Note: the PDK is modified. The flow below ran on ASAP7 with modified .lib files, in which the cells' delays, pin capacitances and power were randomly rescaled. The results are therefore not those of the original ASAP7. The other PDK files (.lef, .gds, wire RC) are unchanged.

--- config.mk ---
export PLATFORM = asap7
export DESIGN_NAME = control_sequencer
export DESIGN_NICKNAME = d
export VERILOG_FILES = /design/src/rtl/cpu_defs.sv /design/src/rtl/opcode_decode.sv /design/src/rtl/control_sequencer.sv
export SDC_FILE = /design/constraint.sdc
export NUM_CORES = 1
export LEC_CHECK = 0
export BUFFER_PORTS_ARGS = -buffer_cell BUFx2_ASAP7_75t_R
export CORE_MARGIN = 1.2
export CORE_UTILIZATION = 48
export CORNER = TC
export CTS_BUF_LIST = BUFx4_ASAP7_75t_R BUFx8_ASAP7_75t_R
export CTS_CLUSTER_DIAMETER = 15
export DETAILED_ROUTE_END_ITERATION = 10
export PLACE_DENSITY = 0.95
export SLEW_MARGIN = 30
export SYNTH_ARGS = -nofsm -noshare
export SYNTH_HDL_FRONTEND = slang
export SYNTH_HIERARCHICAL = 1
export SYNTH_MINIMUM_KEEP_SIZE = 0
export SYNTH_SLANG_ARGS = --single-unit
export TC_NLDM_LIB_FILES = /design/modified/asap7sc7p5t_AO_RVT_TT_nldm_211120.lib /design/modified/asap7sc7p5t_INVBUF_RVT_TT_nldm_220122.lib /design/modified/asap7sc7p5t_OA_RVT_TT_nldm_211120.lib /design/modified/asap7sc7p5t_SIMPLE_RVT_TT_nldm_211120.lib /design/modified/asap7sc7p5t_SEQ_RVT_TT_nldm_220123.lib
--- constraint.sdc ---
# times in ps, capacitances in fF
create_clock -name clock -period 658 [get_ports clock]
set_clock_uncertainty 10 [all_clocks]
set_input_delay 32.9 -clock clock [delete_from_list [all_inputs] [get_ports clock]]
set_output_delay 32.9 -clock clock [all_outputs]
set_load 5 [all_outputs]
--- src/rtl/cpu_defs.sv ---
// Shared definitions for the hardwired control unit: opcodes, fetch ALU opcode,
// sequencer state encoding and the instruction class produced by the decoder.
package cpu_defs;

  localparam int OPW = 5;

  localparam logic [OPW-1:0] INC_OP = 5'b11111;

  localparam logic [OPW-1:0] OP_ADD  = 5'b00011;
  localparam logic [OPW-1:0] OP_SUB  = 5'b00100;
  localparam logic [OPW-1:0] OP_AND  = 5'b00101;
  localparam logic [OPW-1:0] OP_OR   = 5'b00110;
  localparam logic [OPW-1:0] OP_SHR  = 5'b00111;
  localparam logic [OPW-1:0] OP_SHL  = 5'b01000;
  localparam logic [OPW-1:0] OP_ROR  = 5'b01001;
  localparam logic [OPW-1:0] OP_ROL  = 5'b01010;
  localparam logic [OPW-1:0] OP_MUL  = 5'b01111;
  localparam logic [OPW-1:0] OP_DIV  = 5'b10000;
  localparam logic [OPW-1:0] OP_NEG  = 5'b10001;
  localparam logic [OPW-1:0] OP_NOT  = 5'b10010;
  localparam logic [OPW-1:0] OP_NOP  = 5'b11010;
  localparam logic [OPW-1:0] OP_HALT = 5'b11011;

  typedef enum logic [3:0] {
    ST_IDLE = 4'd0,
    ST_T0   = 4'd1,
    ST_T1   = 4'd2,
    ST_T2   = 4'd3,
    ST_T3   = 4'd4,
    ST_T4   = 4'd5,
    ST_T5   = 4'd6,
    ST_T6   = 4'd7,
    ST_HALT = 4'd8
  } state_e;

  typedef enum logic [2:0] {
    CLS_RRR    = 3'd0,
    CLS_MULDIV = 3'd1,
    CLS_UNARY  = 3'd2,
    CLS_NOP    = 3'd3,
    CLS_HALT   = 3'd4,
    CLS_ILL    = 3'd5
  } op_class_e;

endpackage

--- src/rtl/opcode_decode.sv ---
// Combinational opcode classifier: maps IR[31:27] onto the execute-phase class.
module opcode_decode
  import cpu_defs::*;
(
  input  logic [OPW-1:0] opcode_i,
  output op_class_e      op_class_o
);

  // Classify the opcode; anything not recognised is illegal.
  always_comb begin
    op_class_o = CLS_ILL;
    case (opcode_i)
      OP_ADD, OP_SUB, OP_AND, OP_OR,
      OP_SHR, OP_SHL, OP_ROR, OP_ROL: op_class_o = CLS_RRR;
      OP_MUL, OP_DIV:                 op_class_o = CLS_MULDIV;
      OP_NEG, OP_NOT:                 op_class_o = CLS_UNARY;
      OP_NOP:                         op_class_o = CLS_NOP;
      OP_HALT:                        op_class_o = CLS_HALT;
      default:                        op_class_o = CLS_ILL;
    endcase
  end

endmodule

--- src/rtl/control_sequencer.sv ---
// Hardwired Moore control unit sequencing the DataPath through fetch (T0-T2)
// and execute (T3-T6); strobes are a pure decode of state and opcode.
module control_sequencer
  import cpu_defs::*;
(
  input  logic           clock,
  input  logic           clear,
  input  logic           start,
  input  logic           mem_ready,
  input  logic [31:0]    ir,
  output logic           PCout,
  output logic           MARin,
  output logic           PCin,
  output logic           IncPC,
  output logic           Read,
  output logic           MDRin,
  output logic           MDRout,
  output logic           IRin,
  output logic           Yin,
  output logic           ZlowIn,
  output logic           ZhighIn,
  output logic           Zlowout,
  output logic           Zhighout,
  output logic           LOin,
  output logic           HIin,
  output logic           Gra,
  output logic           Grb,
  output logic           Grc,
  output logic           Rin,
  output logic           Rout,
  output logic [OPW-1:0] alu_op,
  output logic           run,
  output logic           illegal
);

  state_e         state_q, state_d;
  logic           first_q, first_d;
  op_class_e      op_class_s;
  logic [OPW-1:0] opcode_s;
  logic           ir_unused_s;

  assign opcode_s = ir[31 -: OPW];
  // Register fields are consumed by the DataPath's select-and-encode logic.
  assign ir_unused_s = ^ir[31-OPW:0];

  opcode_decode u_decode (
    .opcode_i   (opcode_s),
    .op_class_o (op_class_s)
  );

  // State register and first-T1-cycle flag; clear abandons any instruction.
  always_ff @(posedge clock or negedge clear) begin
    if (!clear) begin
      state_q <= ST_IDLE;
      first_q <= 1'b0;
    end else begin
      state_q <= state_d;
      first_q <= first_d;
    end
  end

  // Next-state logic.
  always_comb begin
    state_d = state_q;
    first_d = (state_q == ST_T0);
    case (state_q)
      ST_IDLE: begin
        if (start) state_d = ST_T0;
        else       state_d = ST_IDLE;
      end
      ST_T0: state_d = ST_T1;
      ST_T1: begin
        if (mem_ready) state_d = ST_T2;
        else           state_d = ST_T1;
      end
      ST_T2: state_d = ST_T3;
      ST_T3: begin
        case (op_class_s)
          CLS_RRR, CLS_MULDIV, CLS_UNARY: state_d = ST_T4;
          CLS_HALT:                       state_d = ST_HALT;
          default:                        state_d = ST_T0;
        endcase
      end
      ST_T4: begin
        case (op_class_s)
          CLS_RRR, CLS_MULDIV: state_d = ST_T5;
          default:             state_d = ST_T0;
        endcase
      end
      ST_T5: begin
        if (op_class_s == CLS_MULDIV) state_d = ST_T6;
        else                          state_d = ST_T0;
      end
      ST_T6: state_d = ST_T0;
      ST_HALT: begin
        if (start) state_d = ST_T0;
        else       state_d = ST_HALT;
      end
      default: state_d = ST_IDLE;
    endcase
  end

  // Strobe decode from present state and opcode class.
  always_comb begin
    PCout    = 1'b0;
    MARin    = 1'b0;
    PCin     = 1'b0;
    IncPC    = 1'b0;
    Read     = 1'b0;
    MDRin    = 1'b0;
    MDRout   = 1'b0;
    IRin     = 1'b0;
    Yin      = 1'b0;
    ZlowIn   = 1'b0;
    ZhighIn  = 1'b0;
    Zlowout  = 1'b0;
    Zhighout = 1'b0;
    LOin     = 1'b0;
    HIin     = 1'b0;
    Gra      = 1'b0;
    Grb      = 1'b0;
    Grc      = 1'b0;
    Rin      = 1'b0;
    Rout     = 1'b0;
    alu_op   = 5'b00000;
    illegal  = 1'b0;
    run      = (state_q != ST_IDLE) && (state_q != ST_HALT);
    case (state_q)
      ST_T0: begin
        PCout  = 1'b1;
        MARin  = 1'b1;
        alu_op = INC_OP;
        ZlowIn = 1'b1;
      end
      ST_T1: begin
        Zlowout = 1'b1;
        PCin    = first_q;
        Read    = 1'b1;
        MDRin   = 1'b1;
      end
      ST_T2: begin
        MDRout = 1'b1;
        IRin   = 1'b1;
      end
      ST_T3: begin
        case (op_class_s)
          CLS_RRR: begin
            Grb  = 1'b1;
            Rout = 1'b1;
            Yin  = 1'b1;
          end
          CLS_MULDIV: begin
            Gra  = 1'b1;
            Rout = 1'b1;
            Yin  = 1'b1;
          end
          CLS_UNARY: begin
            Grb    = 1'b1;
            Rout   = 1'b1;
            alu_op = opcode_s;
            ZlowIn = 1'b1;
          end
          CLS_ILL: illegal = 1'b1;
          default: illegal = 1'b0;
        endcase
      end
      ST_T4: begin
        case (op_class_s)
          CLS_RRR: begin
            Grc    = 1'b1;
            Rout   = 1'b1;
            alu_op = opcode_s;
            ZlowIn = 1'b1;
          end
          CLS_MULDIV: begin
            Grb     = 1'b1;
            Rout    = 1'b1;
            alu_op  = opcode_s;
            ZlowIn  = 1'b1;
            ZhighIn = 1'b1;
          end
          CLS_UNARY: begin
            Zlowout = 1'b1;
            Gra     = 1'b1;
            Rin     = 1'b1;
          end
          default: Rin = 1'b0;
        endcase
      end
      ST_T5: begin
        case (op_class_s)
          CLS_RRR: begin
            Zlowout = 1'b1;
            Gra     = 1'b1;
            Rin     = 1'b1;
          end
          CLS_MULDIV: begin
            Zlowout = 1'b1;
            LOin    = 1'b1;
          end
          default: Rin = 1'b0;
        endcase
      end
      ST_T6: begin
        if (op_class_s == CLS_MULDIV) begin
          Zhighout = 1'b1;
          HIin     = 1'b1;
        end else begin
          HIin     = 1'b0;
        end
      end
      default: run = run;
    endcase
  end

endmodule

--- asap7_excerpts/config.mk ---
# From asap7/config.mk (excerpt)
# The design's config.mk overrides what is set with ?=.
export DONT_USE_CELLS          = *x1p*_ASAP7* *xp*_ASAP7*
export DONT_USE_CELLS          += SDF* ICG*
export PLACE_DENSITY ?= 0.60
export MIN_ROUTING_LAYER       ?= M2
export MIN_CLK_ROUTING_LAYER   ?= M4
export MAX_ROUTING_LAYER       ?= M7
--- asap7_excerpts/tech.lef ---
# From asap7/lef/asap7_tech_1x_201209.lef (excerpt)
LAYER M2
  TYPE ROUTING ;
  DIRECTION HORIZONTAL ;
  WIDTH 0.018 ;
  PITCH 0.045 0.036 ;
END M2
LAYER M3
  TYPE ROUTING ;
  DIRECTION VERTICAL ;
  PITCH 0.036 ;
  WIDTH 0.018 ;
END M3
LAYER M4
  TYPE ROUTING ;
  DIRECTION HORIZONTAL ;
  PITCH 0.048 ;
  WIDTH 0.024 ;
END M4
LAYER M5
  TYPE ROUTING ;
  DIRECTION VERTICAL ;
  PITCH 0.048 ;
  WIDTH 0.024 ;
END M5
LAYER M6
  TYPE ROUTING ;
  DIRECTION HORIZONTAL ;
  PITCH 0.064 ;
  WIDTH 0.032 ;
END M6
LAYER M7
  TYPE ROUTING ;
  DIRECTION VERTICAL ;
  PITCH 0.064 ;
  WIDTH 0.032 ;
  TYPE ROUTING ;
  DIRECTION VERTICAL ;
END M7
# From asap7/lef/asap7sc7p5t_28_R_1x_220121a.lef (excerpt)
SITE asap7sc7p5t
  CLASS CORE ;
  SIZE 0.054 BY 0.270 ;
END asap7sc7p5t
--- asap7_excerpts/setRC.tcl ---
# From asap7/setRC.tcl (excerpt)
# kohm/um and fF/um, for estimates until the routed wires are extracted.
set_layer_rc -layer M2 -resistance 4.62311E-02 -capacitance 1.84542E-01
set_layer_rc -layer M3 -resistance 3.63251E-02 -capacitance 1.53955E-01
set_layer_rc -layer M4 -resistance 2.03083E-02 -capacitance 1.89434E-01
set_layer_rc -layer M5 -resistance 1.93005E-02 -capacitance 1.71593E-01
set_layer_rc -layer M6 -resistance 1.18619E-02 -capacitance 1.76146E-01
set_layer_rc -layer M7 -resistance 1.25311E-02 -capacitance 1.47030E-01
set_wire_rc -signal -resistance 3.23151E-02 -capacitance 1.73323E-01
set_wire_rc -clock -resistance 5.13971E-02 -capacitance 1.44549E-01
--- asap7_excerpts/modified/cells.lib ---
/* modified .lib: these are not the original PDK's values */
/* An excerpt, not the whole library; the values are the modified ones that the flow read. It holds,
   for a selection of cell families, the type with the most total area after synthesis of the first
   run. It also covers part of the worst setup path after layout of the first run. Delay tables are
   given for some arcs of that path, cut to the rows and columns near its slews and loads. Of an
   arc's conditions, only those that set its delay on the path are kept. The other tables are
   samples, cut to their first index points. All files have the units and conditions of the first.
   Everything else is left out. */
/* /design/modified/asap7sc7p5t_AO_RVT_TT_nldm_211120.lib (modified) */
library (asap7sc7p5t_AO_RVT_TT_nldm_211120) {
  delay_model : table_lookup;
  capacitive_load_unit (1,ff);
  leakage_power_unit : "1pW";
  time_unit : "1ps";
  voltage_unit : "1V";
  nom_voltage : 0.7;
  lu_table_template (delay_template_7x7_x1) {
    variable_1 : input_net_transition;
    variable_2 : total_output_net_capacitance;
  }
  cell (AO21x1_ASAP7_75t_R) {
    area : 0.08748;
    leakage_power () {
      value : 120.12;
    }
    pin (Y) {
      direction : output;
      function : "(A1 * A2) + (B)";
      max_capacitance : 46.08;
      timing () {
        related_pin : "A2";
        timing_sense : positive_unate;
        timing_type : combinational;
        cell_fall (delay_template_7x7_x1) {
          index_1 ("5, 10, 20");
          index_2 ("0.72, 1.44");
          values ( \
            "26.837, 31.1204", \
            "28.8557, 33.1442", \
            "33.1408, 37.4176" \
          );
        }
      }
    }
    pin (A1) {
      direction : input;
      capacitance : 0.494862;
      rise_capacitance : 0.494862;
      fall_capacitance : 0.487256;
    }
    pin (A2) {
      direction : input;
      capacitance : 0.507318;
      rise_capacitance : 0.507318;
      fall_capacitance : 0.506953;
    }
    pin (B) {
      direction : input;
      capacitance : 0.507956;
      rise_capacitance : 0.502414;
      fall_capacitance : 0.507956;
    }
  }
  cell (AO21x2_ASAP7_75t_R) {
    area : 0.10206;
    pin (Y) {
      direction : output;
      function : "(A1 * A2) + (B)";
      max_capacitance : 92.16;
      timing () {
        related_pin : "A2";
        timing_sense : positive_unate;
        timing_type : combinational;
        cell_fall (delay_template_7x7_x1) {
          index_1 ("10, 20, 40, 80");
          index_2 ("1.44, 2.88, 5.76");
          values ( \
            "35.4379, 40.3675, 48.5339", \
            "39.7637, 44.6756, 52.795", \
            "48.2106, 53.1052, 61.1962", \
            "60.4892, 65.7307, 74.1781" \
          );
        }
      }
    }
    pin (A1) {
      direction : input;
      capacitance : 0.495142;
      rise_capacitance : 0.495142;
      fall_capacitance : 0.488402;
    }
    pin (A2) {
      direction : input;
      capacitance : 0.508902;
      rise_capacitance : 0.508902;
      fall_capacitance : 0.508544;
    }
    pin (B) {
      direction : input;
      capacitance : 0.509477;
      rise_capacitance : 0.503033;
      fall_capacitance : 0.509477;
    }
  }
  cell (AOI22x1_ASAP7_75t_R) {
    area : 0.1458;
    pin (Y) {
      direction : output;
      function : "(!A1 * !B1) + (!A1 * !B2) + (!A2 * !B1) + (!A2 * !B2)";
      max_capacitance : 46.08;
      timing () {
        related_pin : "B1";
        timing_sense : negative_unate;
        timing_type : combinational;
        when : "(!A1 * A2 * B2)";
        cell_rise (delay_template_7x7_x1) {
          index_1 ("5, 10, 20");
          index_2 ("2.88, 5.76");
          values ( \
            "29.7834, 45.6304", \
            "31.8512, 47.7351", \
            "35.7045, 51.6406" \
          );
        }
      }
    }
    pin (A1) {
      direction : input;
      capacitance : 0.953412;
      rise_capacitance : 0.953412;
      fall_capacitance : 0.937784;
    }
    pin (A2) {
      direction : input;
      capacitance : 1.07287;
      rise_capacitance : 1.07281;
      fall_capacitance : 1.07287;
    }
    pin (B1) {
      direction : input;
      capacitance : 0.869935;
      rise_capacitance : 0.869935;
      fall_capacitance : 0.869096;
    }
    pin (B2) {
      direction : input;
      capacitance : 0.998002;
      rise_capacitance : 0.985533;
      fall_capacitance : 0.998002;
    }
  }
}
/* /design/modified/asap7sc7p5t_INVBUF_RVT_TT_nldm_220122.lib (modified) */
library (asap7sc7p5t_INVBUF_RVT_TT_nldm_211120) {
  lu_table_template (delay_template_7x7_x1) {
    variable_1 : input_net_transition;
    variable_2 : total_output_net_capacitance;
  }
  power_lut_template (power_template_7x7_x1) {
    variable_1 : input_transition_time;
    variable_2 : total_output_net_capacitance;
  }
  cell (BUFx2_ASAP7_75t_R) {
    area : 0.0729;
    leakage_power () {
      value : 158.254;
    }
    pin (Y) {
      direction : output;
      function : "A";
      max_capacitance : 92.16;
      timing () {
        related_pin : "A";
        timing_sense : positive_unate;
        timing_type : combinational;
        cell_fall (delay_template_7x7_x1) {
          index_1 ("5, 10, 20");
          index_2 ("2.88, 5.76");
          values ( \
            "17.8597, 22.2278", \
            "19.2765, 23.6451", \
            "22.2599, 26.5729" \
          );
        }
      }
      internal_power () {
        related_pin : "A";
        rise_power (power_template_7x7_x1) {
          index_1 ("5, 10, 20");
          index_2 ("1.44, 2.88, 5.76");
          values ( \
            "0.112965, 0.118368, 0.123246", \
            "0.110596, 0.11555, 0.121074", \
            "0.105665, 0.108827, 0.112374" \
          );
        }
      }
    }
    pin (A) {
      direction : input;
      capacitance : 0.432766;
      rise_capacitance : 0.432766;
      fall_capacitance : 0.432726;
    }
  }
  cell (INVx1_ASAP7_75t_R) {
    area : 0.04374;
    leakage_power () {
      value : 39.3923;
    }
    pin (Y) {
      direction : output;
      function : "!A";
      max_capacitance : 46.08;
      timing () {
        related_pin : "A";
        timing_sense : negative_unate;
        timing_type : combinational;
        cell_rise (delay_template_7x7_x1) {
          index_1 ("5, 10");
          index_2 ("0.72, 1.44, 2.88");
          values ( \
            "7.18344, 10.2349, 16.1985", \
            "9.04733, 12.0805, 18.0054" \
          );
        }
      }
    }
    pin (A) {
      direction : input;
      capacitance : 0.60133;
      rise_capacitance : 0.60133;
      fall_capacitance : 0.601058;
    }
  }
}
/* /design/modified/asap7sc7p5t_OA_RVT_TT_nldm_211120.lib (modified) */
library (asap7sc7p5t_OA_RVT_TT_nldm_211120) {
  lu_table_template (delay_template_7x7_x1) {
    variable_1 : input_net_transition;
    variable_2 : total_output_net_capacitance;
  }
  cell (OA211x2_ASAP7_75t_R) {
    area : 0.11664;
    leakage_power () {
      value : 167.953;
    }
    pin (Y) {
      direction : output;
      function : "(A1 * B * C) + (A2 * B * C)";
      max_capacitance : 92.16;
      timing () {
        related_pin : "A1";
        timing_sense : positive_unate;
        timing_type : combinational;
        cell_rise (delay_template_7x7_x1) {
          index_1 ("5, 10");
          index_2 ("1.44, 2.88, 5.76");
          values ( \
            "22.4023, 25.9675, 31.92", \
            "23.6022, 27.1719, 33.1173" \
          );
        }
      }
    }
    pin (A1) {
      direction : input;
      capacitance : 0.449045;
      rise_capacitance : 0.444473;
      fall_capacitance : 0.449045;
    }
    pin (A2) {
      direction : input;
      capacitance : 0.475555;
      rise_capacitance : 0.475319;
      fall_capacitance : 0.475555;
    }
    pin (B) {
      direction : input;
      capacitance : 0.362307;
      rise_capacitance : 0.362307;
      fall_capacitance : 0.356545;
    }
    pin (C) {
      direction : input;
      capacitance : 0.372098;
      rise_capacitance : 0.372098;
      fall_capacitance : 0.364188;
    }
  }
}
/* /design/modified/asap7sc7p5t_SIMPLE_RVT_TT_nldm_211120.lib (modified) */
library (asap7sc7p5t_SIMPLE_RVT_TT_nldm_211120) {
  lu_table_template (delay_template_7x7_x1) {
    variable_1 : input_net_transition;
    variable_2 : total_output_net_capacitance;
  }
  power_lut_template (power_template_7x7_x1) {
    variable_1 : input_transition_time;
    variable_2 : total_output_net_capacitance;
  }
  cell (AND3x1_ASAP7_75t_R) {
    area : 0.08748;
    leakage_power () {
      value : 65.494;
    }
    pin (Y) {
      direction : output;
      function : "(A * B * C)";
      max_capacitance : 46.08;
      internal_power () {
        related_pin : "C";
        rise_power (power_template_7x7_x1) {
          index_1 ("5, 10");
          index_2 ("0.72, 1.44, 2.88");
          values ( \
            "0.0846118, 0.0883027, 0.0922698", \
            "0.0818294, 0.0853512, 0.089342" \
          );
        }
      }
    }
    pin (A) {
      direction : input;
      capacitance : 0.583857;
      rise_capacitance : 0.583211;
      fall_capacitance : 0.583857;
    }
    pin (B) {
      direction : input;
      capacitance : 0.547485;
      rise_capacitance : 0.547485;
      fall_capacitance : 0.53569;
    }
    pin (C) {
      direction : input;
      capacitance : 0.546767;
      rise_capacitance : 0.546767;
      fall_capacitance : 0.533884;
    }
  }
  cell (AND5x2_ASAP7_75t_R) {
    area : 0.2916;
    pin (Y) {
      direction : output;
      function : "(A * B * C * D * E)";
      max_capacitance : 368.64;
      timing () {
        related_pin : "E";
        timing_sense : positive_unate;
        timing_type : combinational;
        cell_fall (delay_template_7x7_x1) {
          index_1 ("20, 40");
          index_2 ("5.76, 11.52, 23.04");
          values ( \
            "56.2882, 70.1302, 96.3367", \
            "66.719, 80.6672, 106.861" \
          );
        }
      }
    }
    pin (A) {
      direction : input;
      capacitance : 0.987441;
      rise_capacitance : 0.981644;
      fall_capacitance : 0.987441;
    }
    pin (B) {
      direction : input;
      capacitance : 0.939481;
      rise_capacitance : 0.939481;
      fall_capacitance : 0.905683;
    }
    pin (C) {
      direction : input;
      capacitance : 0.96804;
      rise_capacitance : 0.96804;
      fall_capacitance : 0.93359;
    }
    pin (D) {
      direction : input;
      capacitance : 0.938142;
      rise_capacitance : 0.938142;
      fall_capacitance : 0.897613;
    }
    pin (E) {
      direction : input;
      capacitance : 0.925585;
      rise_capacitance : 0.925585;
      fall_capacitance : 0.886642;
    }
  }
  cell (NAND2x1_ASAP7_75t_R) {
    area : 0.08748;
    leakage_power () {
      value : 104.921;
    }
    pin (Y) {
      direction : output;
      function : "(!A) + (!B)";
      max_capacitance : 46.08;
      timing () {
        related_pin : "A";
        timing_sense : negative_unate;
        timing_type : combinational;
        cell_rise (delay_template_7x7_x1) {
          index_1 ("5, 10");
          index_2 ("0.72, 1.44, 2.88");
          values ( \
            "12.0374, 15.4759, 22.1824", \
            "14.0273, 17.5786, 24.2628" \
          );
        }
      }
    }
    pin (A) {
      direction : input;
      capacitance : 1.00008;
      rise_capacitance : 1.00008;
      fall_capacitance : 0.963511;
    }
    pin (B) {
      direction : input;
      capacitance : 1.00023;
      rise_capacitance : 0.998731;
      fall_capacitance : 1.00023;
    }
  }
  cell (NOR2x2_ASAP7_75t_R) {
    area : 0.1458;
    leakage_power () {
      value : 177.256;
    }
    pin (Y) {
      direction : output;
      function : "(!A * !B)";
      max_capacitance : 92.16;
      timing () {
        related_pin : "A";
        timing_sense : negative_unate;
        timing_type : combinational;
        cell_fall (delay_template_7x7_x1) {
          index_1 ("80, 160");
          index_2 ("1.44, 2.88");
          values ( \
            "29.3836, 35.4084", \
            "39.7911, 48.0705" \
          );
        }
      }
    }
    pin (A) {
      direction : input;
      capacitance : 1.37086;
      rise_capacitance : 1.32247;
      fall_capacitance : 1.37086;
    }
    pin (B) {
      direction : input;
      capacitance : 1.45609;
      rise_capacitance : 1.45609;
      fall_capacitance : 1.4509;
    }
  }
  cell (OR4x1_ASAP7_75t_R) {
    area : 0.10206;
    leakage_power () {
      value : 48.8548;
    }
    pin (Y) {
      direction : output;
      function : "(A) + (B) + (C) + (D)";
      max_capacitance : 46.08;
      timing () {
        related_pin : "A";
        timing_sense : positive_unate;
        timing_type : combinational;
        cell_rise (delay_template_7x7_x1) {
          index_1 ("5, 10, 20");
          index_2 ("0.72, 1.44, 2.88");
          values ( \
            "10.7972, 13.2498, 17.9082", \
            "12.1531, 14.5941, 19.2568", \
            "14.485, 16.9274, 21.5962" \
          );
        }
      }
    }
    pin (A) {
      direction : input;
      capacitance : 0.447131;
      rise_capacitance : 0.447131;
      fall_capacitance : 0.444373;
    }
    pin (B) {
      direction : input;
      capacitance : 0.413891;
      rise_capacitance : 0.405806;
      fall_capacitance : 0.413891;
    }
    pin (C) {
      direction : input;
      capacitance : 0.410833;
      rise_capacitance : 0.402772;
      fall_capacitance : 0.410833;
    }
    pin (D) {
      direction : input;
      capacitance : 0.425424;
      rise_capacitance : 0.416094;
      fall_capacitance : 0.425424;
    }
  }
  cell (TIEHIx1_ASAP7_75t_R) {
    area : 0.04374;
    leakage_power () {
      value : 0.727771;
    }
    pin (H) {
      direction : output;
      function : "1";
    }
  }
  cell (XOR2x2_ASAP7_75t_R) {
    area : 0.16038;
    leakage_power () {
      value : 165.114;
    }
    pin (Y) {
      direction : output;
      function : "(A * !B) + (!A * B)";
      max_capacitance : 92.16;
      timing () {
        related_pin : "A";
        timing_sense : positive_unate;
        timing_type : combinational;
        when : "!B";
        cell_rise (delay_template_7x7_x1) {
          index_1 ("5, 10");
          index_2 ("1.44, 2.88, 5.76");
          values ( \
            "17.9179, 20.9567, 26.1647", \
            "18.8562, 21.893, 27.1009" \
          );
        }
      }
    }
    pin (A) {
      direction : input;
      capacitance : 0.709044;
      rise_capacitance : 0.646143;
      fall_capacitance : 0.709044;
    }
    pin (B) {
      direction : input;
      capacitance : 0.748464;
      rise_capacitance : 0.748464;
      fall_capacitance : 0.742539;
    }
  }
}
/* /design/modified/asap7sc7p5t_SEQ_RVT_TT_nldm_220123.lib (modified) */
library (asap7sc7p5t_SEQ_RVT_TT_nldm_220123) {
  lu_table_template (delay_template_7x7) {
    variable_1 : input_net_transition;
    variable_2 : total_output_net_capacitance;
  }
  power_lut_template (passive_power_template_7x1) {
    variable_1 : input_transition_time;
  }
  cell (DFFASRHQNx1_ASAP7_75t_R) {
    area : 0.37908;
    leakage_power () {
      value : 173.133;
    }
    pin (QN) {
      direction : output;
      function : "IQN";
      max_capacitance : 46.08;
      timing () {
        related_pin : "CLK";
        timing_sense : non_unate;
        timing_type : rising_edge;
        cell_rise (delay_template_7x7) {
          index_1 ("5, 10");
          index_2 ("0.72, 1.44");
          values ( \
            "67.6975, 74.5438", \
            "69.9741, 76.8182" \
          );
        }
      }
    }
    pin (CLK) {
      direction : input;
      capacitance : 0.328658;
      rise_capacitance : 0.328658;
      fall_capacitance : 0.327378;
      internal_power () {
        when : "(!D * !RESETN * !SETN * !QN)";
        rise_power (passive_power_template_7x1) {
          index_1 ("5, 10, 20");
          values ( \
            "0.154868, 0.153183, 0.150352" \
          );
        }
      }
    }
    pin (D) {
      direction : input;
      capacitance : 0.398792;
      rise_capacitance : 0.398792;
      fall_capacitance : 0.396716;
    }
    pin (RESETN) {
      direction : input;
      capacitance : 0.525251;
      rise_capacitance : 0.525251;
      fall_capacitance : 0.5235;
    }
    pin (SETN) {
      direction : input;
      capacitance : 0.766409;
      rise_capacitance : 0.76484;
      fall_capacitance : 0.766409;
    }
    ff (IQN,IQNN) {
      clear : "!SETN";
      clocked_on : "CLK";
      next_state : "!D";
      preset : "!RESETN";
    }
  }
}
# results with the modified .lib
# Cells and area after synthesis of the first run, for the excerpt's cell types
[synth_cells_by_type]
columns = ["cell_type", "n", "total_area_um2"]
rows = [
  ["DFFASRHQNx1", 5, 1.895],
  ["AND3x1", 14, 1.225],
  ["BUFx2", 14, 1.021],
  ["INVx1", 15, 0.656],
  ["AO21x1", 7, 0.612],
  ["AO21x2", 6, 0.612],
  ["NOR2x2", 3, 0.437],
  ["OA211x2", 3, 0.350],
  ["OR4x1", 3, 0.306],
  ["AND5x2", 1, 0.292],
  ["XOR2x2", 1, 0.160],
  ["AOI22x1", 1, 0.146],
  ["NAND2x1", 1, 0.087],
  ["TIEHIx1", 1, 0.044],
  ["types not in the excerpt (19)", 35, 3.674],
  ["all cells", 110, 11.518],
]

# Cell delays on the worst setup path of the routed design of the first run
# With extracted wires. A load is pins plus wire; the timer also models wire resistance, so a delay can differ from the table's value at that load.
[layout_path_start]
path_type = "input to output"
port_arrival_ps = 32.9
[layout_path_arcs]
columns = ["cell_type", "pins", "edges", "wire_delay_in_ps", "input_transition_ps", "load_cap_fF", "arc_delay_ps"]
rows = [
  ["BUFx2", "A->Y", "fall->fall", 0.1, 0.2, 5.32, 20.0],
  ["AND3x1", "B->Y", "fall->fall", 0.4, 19.4, 0.59, 26.0],
  ["AO21x1", "B->Y", "fall->fall", 0.0, 10.2, 0.54, 30.3],
  ["AO21x1", "A2->Y", "fall->fall", 0.0, 12.4, 0.94, 31.2],
  ["AOI22x1", "B1->Y", "fall->rise", 0.1, 16.0, 5.72, 49.6],
  ["NOR2x2", "A->Y", "rise->fall", 0.5, 84.9, 2.82, 35.9],
  ["AND5x2", "E->Y", "fall->fall", 0.3, 36.7, 2.27, 56.5],
  ["AO21x2", "A2->Y", "fall->fall", 0.2, 19.7, 3.68, 46.6],
  ["AO21x2", "A2->Y", "fall->fall", 0.5, 27.8, 0.55, 40.0],
  ["BUFx2", "A->Y", "fall->fall", 0.0, 13.5, 5.36, 23.8],
]
[layout_capture]
arrival_ps = 395.5
required_time_ps = 615.1
slack_ps = 219.6

# results with the modified .lib
==> reports/results.tsv, run 1 <==
metric	value	unit
run status	finished, final reports clean	
detailed-routing wirelength on M2	81	um
clock latency reported for the late side of the worst-skew pair	36	ps
Final Power	0.101	mW
all-layer global routing usage	5.97	%
Hold Path Class	input pin to asynchronous set/reset pin	
sequential cell area	1.90	um^2
Initial Utilization	52.2	%
vias after detailed routing	1024	
transition time at the pin with the least slew margin	108	ps
first-pass iteration count of the detailed router	2	
reg-to-reg endpoint	state_q[0]$_DFF_PN0_	
count of nets left with antenna violations after detail routing	0	
core area	22.1	um^2
Worst EP arrival	395	ps
number of max-cap violations	0	
number of distinct library cells after synthesis	33	
number of input and output port buffers inserted	34	
DP Cell Count	161	
Num CTS Buffers	3	
horizontal extent of the die	7.30	um
count of endpoints failing setup in the final report	0	
Detailed Place HPWL	205	um
non-filler cells, final	168	
layout net count	171	
share of synthesized flip-flops with an asynchronous set or reset	100	%
Total Die Area	53.3	um^2
CTS Root Cell	BUFx4	
areal power density over the cells	7250	mW/mm^2
Final min period	438	ps
CTS H-Tree Depth	1	
hold violation count in the final report	0	
1st-iter DRT viols	28	
number of register bits inferred by synthesis	5	
RePlAce Congestion	0.467	
synthesized instance count	110	
launch instance of the worst register-to-register path	state_q[1]$_DFF_PN0_	
layout overhead on the synthesized area	21.1	%
clock sinks	5	
Mapped Avg Cell Area	0.105	um^2
leakage power figure	11.1	nW
share of cells above drive strength 1	52.2	%
Boundary Pins	63	
Slew headroom	66.4	%
TritonCTS clock tree	built	
Req. time, crit path	615	ps
DR DRC count	0	
total gr overflow	0	
chip height	7.30	um
area of the multi-input gates	6.98	um^2
global-route wire length before repair	403	um
Final TNS setup	0	ps
dominant register cell in the synthesized netlist	DFFASRHQNx1	
M4 wire length	30	um
vias in the first global route	935	
IR Drop Worst-Case VDD	0.00220	V
sequential-to-total area share from yosys stat	16.5	%
register-to-register setup slack	358	ps
average wire per standard cell	1.51	um
critical path endpoint	alu_op[1]	
final wirelength	254	um
type of the worst setup path	input pin to output pin	
Reg clk slew, reported paths	9	ps
Worst R2R Path Depth	4	
RSZ-0062 raised after global routing	false	
startpoint of the most critical setup path	ir[28]	
critical path fanouts, max	8	
pin count of the biggest net entering global routing	12	
Worst setup SP type	input pin	
Max Clock Freq	2280	MHz
portion of the clock cycle consumed by the worst path in the final layout	66.6	%
routed wl M3	129	um
per-cell via count in the routed design	6.10	
core occupancy in the finished layout	63.3	%
CTS max path bufs	2	
Final Max Tran Viols	0	
Synth warnings	33	
ant diodes	0	
fillers	128	
combined area of all synthesized cells	11.5	um^2
kind of end point of the critical path	output pin	
std cell rows	17	
## logic make-up after synthesis
kind of cell	share of synthesized area, %
AO/OA/AOI/OAI	23.9
XOR/XNOR	1.39
buffers and inverters	22.2
flip-flops	16.5
other	0.759
AND/OR/NAND/NOR	35.3
## flip-flops by register name (all words and copies together) (netlist names)
name and cells:
state_q 4, first_q 1
## worst min-delay path by stage
stage | start | to | slack, ps | cells after the start
final | clear | first_q$_DFF_PN0_ | 7 | 4
after global routing | clear | first_q$_DFF_PN0_ | 8 | 4
after CTS | clear | first_q$_DFF_PN0_ | 4 | 4
after detailed placement | clear | first_q$_DFF_PN0_ | 7 | 1
after global placement | clear | first_q$_DFF_PN0_ | 7 | 1
after floorplan | clear | first_q$_DFF_PN0_ | -5 | 0
## synth_stat cells (3+ instances only)
| cell | count | area share, % |
|---|---|---|
| OR4x1 | 3 | 2.7 |
| AO21x2 | 6 | 5.3 |
| AND2x2 | 9 | 6.8 |
| AO21x1 | 7 | 5.3 |
| OA211x2 | 3 | 3.0 |
| AO221x1 | 3 | 3.8 |
| INVx1 | 15 | 5.7 |
| BUFx4f | 3 | 3.0 |
| BUFx2 | 14 | 8.9 |
| AND3x1 | 14 | 11 |
| DFFASRHQNx1 | 5 | 16 |
| NOR2x2 | 3 | 3.8 |
## critical path, stage by stage
cell and delay, ps:
BUFx2 20, AND3x1 26, AO21x1 30, AO21x1 31
AOI22x1 50, NOR2x2 36, AND5x2 56, AO21x2 47
AO21x2 40, BUFx2 24
## metrics by stage
step | setup slack [ps] | area (um^2) | hold slack, ps
after floorplan | 275 | 11.7 | -5.03
after global placement | 226 | 13.3 | 7.00
after detailed placement | 222 | 13.3 | 7.17
after CTS | 221 | 14.0 | 4.11
after global routing | 203 | 14.0 | 7.51
final | 220 | 14.0 | 6.69
## layer usage
layer	vias to the layer above	share of wire [%]	GRT usage, %
M1	407	-	-
M2	530	32	11.3
M3	73	51	12.7
M4	14	12	2.03
M5	0	4.7	3.00
M6	0	0	0
M7	-	0	0
## what timing repair did
item,in CTS,in global routing
setup buffers,0,0
resized for setup,0,0
endpoints found under the hold margin,5,0
hold buffers,3,0
## final cells by class
type / count / area share (%)
multi-input cells: 66 / 50.1
repair buffers: 37 / 19.3
flip-flops and latches: 5 / 13.6
well taps: 34 / 7.11
inverters: 16 / 5.12
clock buffers: 4 / 2.93
tie cells: 6 / 1.88
## power by group
group          internal, mW  switching (mW)
Clock               0.00699         0.00270
Sequential          0.00749         0.00642
Combinational        0.0259          0.0516
## cell usage in the layout (no fill, tap or decap), drive strengths merged
cell	netlist	final
TIEHI	1	5
AO221	3	3
AND4	3	3
XOR2	1	1
DFFASRHQN	5	5
AND2	9	9
NOR2	5	5
NAND2	1	1
AOI22	1	1
AO21	13	13
BUF	21	41
AO33	1	1
INV	16	16
AOI21	1	1
OAI21	1	1
OA211	3	3
AND5	2	2
TIELO	1	1
AND3	14	14
OR4	4	4
OR2	1	1
OR3	1	1
AO32	1	1
OA21	1	1
No activity file was read; power rests on OpenSTA's default activity.
==> inputs of run 2 (changes only) <==
--- a/config.mk
+++ b/config.mk
@@ -7,12 +7,12 @@
 export LEC_CHECK = 0
 export BUFFER_PORTS_ARGS = -buffer_cell BUFx2_ASAP7_75t_R
 export CORE_MARGIN = 1.2
-export CORE_UTILIZATION = 48
+export CORE_UTILIZATION = 44
 export CORNER = TC
 export CTS_BUF_LIST = BUFx4_ASAP7_75t_R BUFx8_ASAP7_75t_R
 export CTS_CLUSTER_DIAMETER = 15
 export DETAILED_ROUTE_END_ITERATION = 10
-export PLACE_DENSITY = 0.95
+export PLACE_DENSITY = 0.91
 export SLEW_MARGIN = 30
 export SYNTH_ARGS = -nofsm -noshare
 export SYNTH_HDL_FRONTEND = slang
==> constraint.sdc (replaced) <==
# times in ps, capacitances in fF
create_clock -name clock -period 420 [get_ports clock]
set_clock_uncertainty 10 [all_clocks]
set_input_delay 21 -clock clock [delete_from_list [all_inputs] [get_ports clock]]
set_output_delay 21 -clock clock [all_outputs]
set_load 5 [all_outputs]
# results with the modified .lib
==> reports/results.tsv, run 2 (same netlist as run 1, synthesis figures left out) <==
metric	value	unit
clock sinks	5	
layout net count	174	
cell with the biggest individual delay on the critical path	AND5x2	
areal power density over the cells	11100	mW/mm^2
post-CTS sizing	0	
Boundary Pins	63	
register ranked first by flip-flop count	state_q	
critical path fanouts, max	8	
global-route wire length before repair	416	um
Hold Path Class	input pin to asynchronous set/reset pin	
final instance area	14.3	um^2
Largest register FFs	4	
Worst EP arrival	356	ps
kind of end point of the critical path	output pin	
Worst R2R Path Depth	4	
CTS H-Tree Depth	1	
Buf+Inv Stages, Crit Path	2	
1st-iter DRT viols	50	
M4 wire length	33	um
commonest cells after routing, fill and taps aside	BUFx2 (38), INVx1 (15), AND3x1 (14), AND2x2 (9), AO21x1 (7)	
Worst setup SP type	input pin	
horizontal extent of the die	7.52	um
net switching fraction of the power	59.8	%
CTS Root Cell	BUFx4	
Int Power	0.0637	mW
portion of total power attributed to the clock network	9.6	%
RePlAce Congestion	0.483	
clock latency reported for the late side of the worst-skew pair	36	ps
Final TNS setup	0	ps
Final min period	387	ps
switching pwr	0.0950	mW
DR DRC count	0	
leakage power figure	11.6	nW
transition time at the pin with the least slew margin	90.6	ps
core area	24.4	um^2
hold violation count in the final report	0	
most common library cell in the layout ignoring fill and taps	BUFx2	
ant diodes	0	
Req. time, crit path	389	ps
Initial Utilization	47.2	%
per-cell via count in the routed design	5.80	
cell count along the critical path	10	
first-pass iteration count of the detailed router	2	
worst stage delay on the critical path	62	ps
average wire per standard cell	1.44	um
Detailed Place HPWL	209	um
sequential power share	13.6	%
routed wl M3	116	um
Slew headroom	71.7	%
number of max-cap violations	0	
pin count of the biggest net entering global routing	12	
count of endpoints failing setup in the final report	0	
Regs by FF count	state_q (4), first_q (1)	
run status	finished, final reports clean	
IR Drop Worst-Case VDD	0.00324	V
TritonCTS clock tree	built	
kind of cell with the highest combined delay on the critical path	simple AND/OR/NAND/NOR gates	
all-layer global routing usage	5.45	%
Max Clock Freq	2590	MHz
chip height	7.52	um
Combinational Power Share	76.8	%
number of input and output port buffers inserted	34	
count of nets left with antenna violations after detail routing	0	
total gr overflow	0	
Reg clk slew, reported paths	8	ps
final wirelength	249	um
layout overhead on the synthesized area	23.8	%
Total Die Area	56.5	um^2
Num CTS Buffers	3	
share of cells above drive strength 1	53.3	%
type of the worst setup path	input pin to output pin	
vias in the first global route	967	
portion of the clock cycle consumed by the worst path in the final layout	92.0	%
Final Max Tran Viols	0	
vias after detailed routing	1004	
critical path, cell by cell	BUFx2 > NAND2x1 > AND3x1 > AO21x1 > AOI22x1 > NOR2x2 > AND5x2 > AO21x2 > AO21x2 > BUFx2	
RSZ-0062 raised after global routing	false	
dpl cell area	13.6	um^2
detailed-routing wirelength on M2	89	um
CTS max path bufs	2	
std cell rows	18	
==> run 2: changes by cell type in the layout (fill, tap and decap cells not counted) <==
cell,before,now
BUFx3,0,2
BUFx2,37,38
==> run 2: metrics by stage <==
stage	setup slack [ps]	std cells	util, %	power [mW]	hold slack (ps)
3_3_place_gp	40.6	165	55.6	0.143	-4.76
4_1_cts	34.5	173	58.4	0.159	5.19
6_report	33.5	173	58.4	0.159	6.93
5_1_grt	21.3	173	58.4	0.166	7.13
2_1_floorplan	61.1	114	-	0.131	-16.9
3_5_place_dp	35.6	165	55.6	0.143	-4.61
==> run 2: layout make-up <==
cell class | count | area [um^2]
repair buffers | 40 | 2.95
fillers | 135 | 10.1
tie cells | 6 | 0.262
clock buffers | 4 | 0.408
inverters | 16 | 0.714
flip-flops and latches | 5 | 1.90
multi-input cells | 66 | 6.98
well taps | 36 | 1.05
==> run 2: what timing repair did <==
item / in CTS / in global routing
hold endpoints to repair: 5 / 0
hold buffers: 4 / 0
setup buffers: 0 / 0
==> run 2: worst paths after layout <==
check                                      from                    to  slack [ps]
max                                      ir[28]             alu_op[1]          33
max reg2reg                state_q[1]$_DFF_PN0_  state_q[0]$_DFF_PN0_         121
min                                       clear  state_q[3]$_DFF_PN0_           7
min reg2reg                state_q[3]$_DFF_PN0_     first_q$_DFF_PN0_         111
max in group asynchronous                 clear  state_q[1]$_DFF_PN0_         376
min in group clock                        start  state_q[0]$_DFF_PN0_           8
==> run 2: power by group through the flow <==
stage          combinational [mW]  clock [mW]  sequential (mW)
2_1_floorplan               0.116           0           0.0152
3_3_place_gp                0.121           0           0.0212
3_5_place_dp                0.122           0           0.0215
4_1_cts                     0.123      0.0152           0.0214
5_1_grt                     0.128      0.0164           0.0220
6_report                    0.122      0.0153           0.0216
==> run 2: per-layer routing <==
metal | track usage [%] | vias to the layer above | part of all wire, %
M2 | 11.6 | 503 | 36
M7 | 0 | - | 0
M1 | - | 413 | -
M6 | 0 | 0 | 0
M4 | 2.01 | 15 | 13
M3 | 10.7 | 73 | 47
M5 | 2.21 | 0 | 4.0
==> run 2: worst min-delay path, cell delays in order <==
cell,delay (ps)
BUFx2,11
BUFx2,12
BUFx2,13
BUFx2,13
BUFx2,17
==> inputs of run 3 (changes only) <==
--- a/config.mk
+++ b/config.mk
@@ -6,7 +6,7 @@
 export NUM_CORES = 1
 export LEC_CHECK = 0
 export BUFFER_PORTS_ARGS = -buffer_cell BUFx2_ASAP7_75t_R
-export CORE_MARGIN = 1.2
+export CORE_MARGIN = 1.5
 export CORE_UTILIZATION = 44
 export CORNER = TC
 export CTS_BUF_LIST = BUFx4_ASAP7_75t_R BUFx8_ASAP7_75t_R
# results with the modified .lib
==> reports/results.tsv, run 3 (same netlist as run 1, synthesis figures left out) <==
metric	value	unit
run status	finished, final reports clean	
Final TNS setup	0	ps
Worst EP arrival	356	ps
leakage power figure	11.6	nW
worst stage delay on the critical path	62	ps
critical path fanouts, max	8	
Total Die Area	65.9	um^2
kind of end point of the critical path	output pin	
dpl cell area	13.6	um^2
clock latency reported for the late side of the worst-skew pair	36	ps
net switching fraction of the power	60.2	%
vias in the first global route	979	
Max Clock Freq	2580	MHz
critical path, cell by cell	BUFx2 > NAND2x1 > AND3x1 > AO21x1 > AOI22x1 > NOR2x2 > AND5x2 > AO21x2 > AO21x2 > BUFx2	
Worst R2R Path Depth	4	
register-to-register setup slack	116	ps
CTS max path bufs	2	
1st-iter DRT viols	14	
global-route wire length before repair	453	um
fillers	149	
switching pwr	0.0964	mW
CTS Root Cell	BUFx4	
Buf+Inv Stages, Crit Path	2	
final instance area	14.3	um^2
core area	24.7	um^2
Regs by FF count	state_q (4), first_q (1)	
first-pass iteration count of the detailed router	2	
TritonCTS clock tree	built	
final wirelength	273	um
IR Drop Worst-Case VDD	0.00344	V
Initial Utilization	46.7	%
Hold Slack	6.53	ps
total gr overflow	0	
average wire per standard cell	1.58	um
CTS H-Tree Depth	1	
per-cell via count in the routed design	5.86	
Combinational Power Share	76.7	%
Detailed Place HPWL	231	um
ant diodes	0	
reg-to-reg endpoint	state_q[0]$_DFF_PN0_	
sequential cell area	1.90	um^2
number of input and output port buffers inserted	34	
Worst setup SP type	input pin	
number of max-cap violations	0	
non-filler cells, final	173	
area of the multi-input gates	6.98	um^2
DP Cell Count	165	
Final min period	387	ps
sequential power share	13.7	%
cell with the biggest individual delay on the critical path	AND5x2	
kind of cell with the highest combined delay on the critical path	simple AND/OR/NAND/NOR gates	
clock sinks	5	
Num CTS Buffers	3	
areal power density over the cells	11200	mW/mm^2
setup ws final	32.8	ps
most common library cell in the layout ignoring fill and taps	BUFx2	
layout overhead on the synthesized area	23.8	%
RSZ-0062 raised after global routing	false	
count of nets left with antenna violations after detail routing	0	
horizontal extent of the die	8.12	um
Hold Path Class	input pin to asynchronous set/reset pin	
vias after detailed routing	1013	
count of endpoints failing setup in the final report	0	
portion of the clock cycle consumed by the worst path in the final layout	92.2	%
Largest register FFs	4	
chip height	8.12	um
std cell rows	18	
Int Power	0.0637	mW
type of the worst setup path	input pin to output pin	
hold violation count in the final report	0	
Reg clk slew, reported paths	9	ps
Req. time, crit path	389	ps
launch instance of the worst register-to-register path	state_q[1]$_DFF_PN0_	
Slew headroom	66.4	%
worst slack after detailed placement	33.5	ps
commonest cells after routing, fill and taps aside	BUFx2 (38), INVx1 (15), AND3x1 (14), AND2x2 (9), AO21x1 (7)	
Boundary Pins	63	
all-layer global routing usage	5.24	%
RePlAce Congestion	0.523	
pin count of the biggest net entering global routing	12	
transition time at the pin with the least slew margin	107	ps
Final Max Tran Viols	0	
portion of total power attributed to the clock network	9.6	%
share of cells above drive strength 1	53.3	%
register ranked first by flip-flop count	state_q	
layout net count	174	
DR DRC count	0	
## run 3: cell counts in the layout (fill, tap and decap cells not counted)
Identical to the previous run, type by type.
## run 3: final cells by class
type,count,area share (%)
clock buffer,4,2.86
tap,36,7.36
timing repair buffer,40,20.7
multi-input combinational,66,49.0
sequential,5,13.3
tie,6,1.84
inverter,16,5.01
## run 3: routing by layer
metal | part of all wire (%) | global-route usage, % | vias to the layer above | wire length, um
M6 | 0 | 0 | 0 | 0
M3 | 47 | 10.3 | 85 | 129
M5 | 4.8 | 2.75 | 0 | 13
M1 | - | - | 413 | -
M7 | 0 | 0 | - | 0
M4 | 13 | 2.34 | 14 | 36
M2 | 34 | 10.3 | 501 | 93
## run 3: timing repair
item,CTS,global route
hold buffers,4,0
hold endpoints to repair,5,0
gates resized for setup,0,0
setup buffers,0,0
## run 3: tightest hold or removal path, cell delays in order
cell and delay (ps):
BUFx2 11, BUFx2 12, BUFx2 13, BUFx2 13, BUFx2 17
## run 3: how the worst max path moves through the flow
stage	from	endpoint	slack (ps)	cells after the start
floorplan	ir[28]	alu_op[0]	61	10
global placement	ir[28]	alu_op[0]	40	10
detailed placement	ir[28]	alu_op[2]	34	10
CTS	ir[28]	alu_op[3]	33	10
global route	ir[28]	alu_op[3]	18	10
finish	ir[28]	alu_op[3]	33	10
## run 3: power groups by stage
stage / clock (mW) / combinational, mW / sequential, mW
floorplan: 0 / 0.116 / 0.0152
global placement: 0 / 0.121 / 0.0216
detailed placement: 0 / 0.122 / 0.0220
CTS: 0.0155 / 0.123 / 0.0219
global route: 0.0162 / 0.128 / 0.0226
finish: 0.0154 / 0.123 / 0.0220
## run 3: per-stage QoR
stage | power, mW | util, %
2_1_floorplan | 0.131 | -
3_3_place_gp | 0.143 | 55.0
3_5_place_dp | 0.144 | 55.0
4_1_cts | 0.161 | 57.8
5_1_grt | 0.167 | 57.8
6_report | 0.160 | 57.8
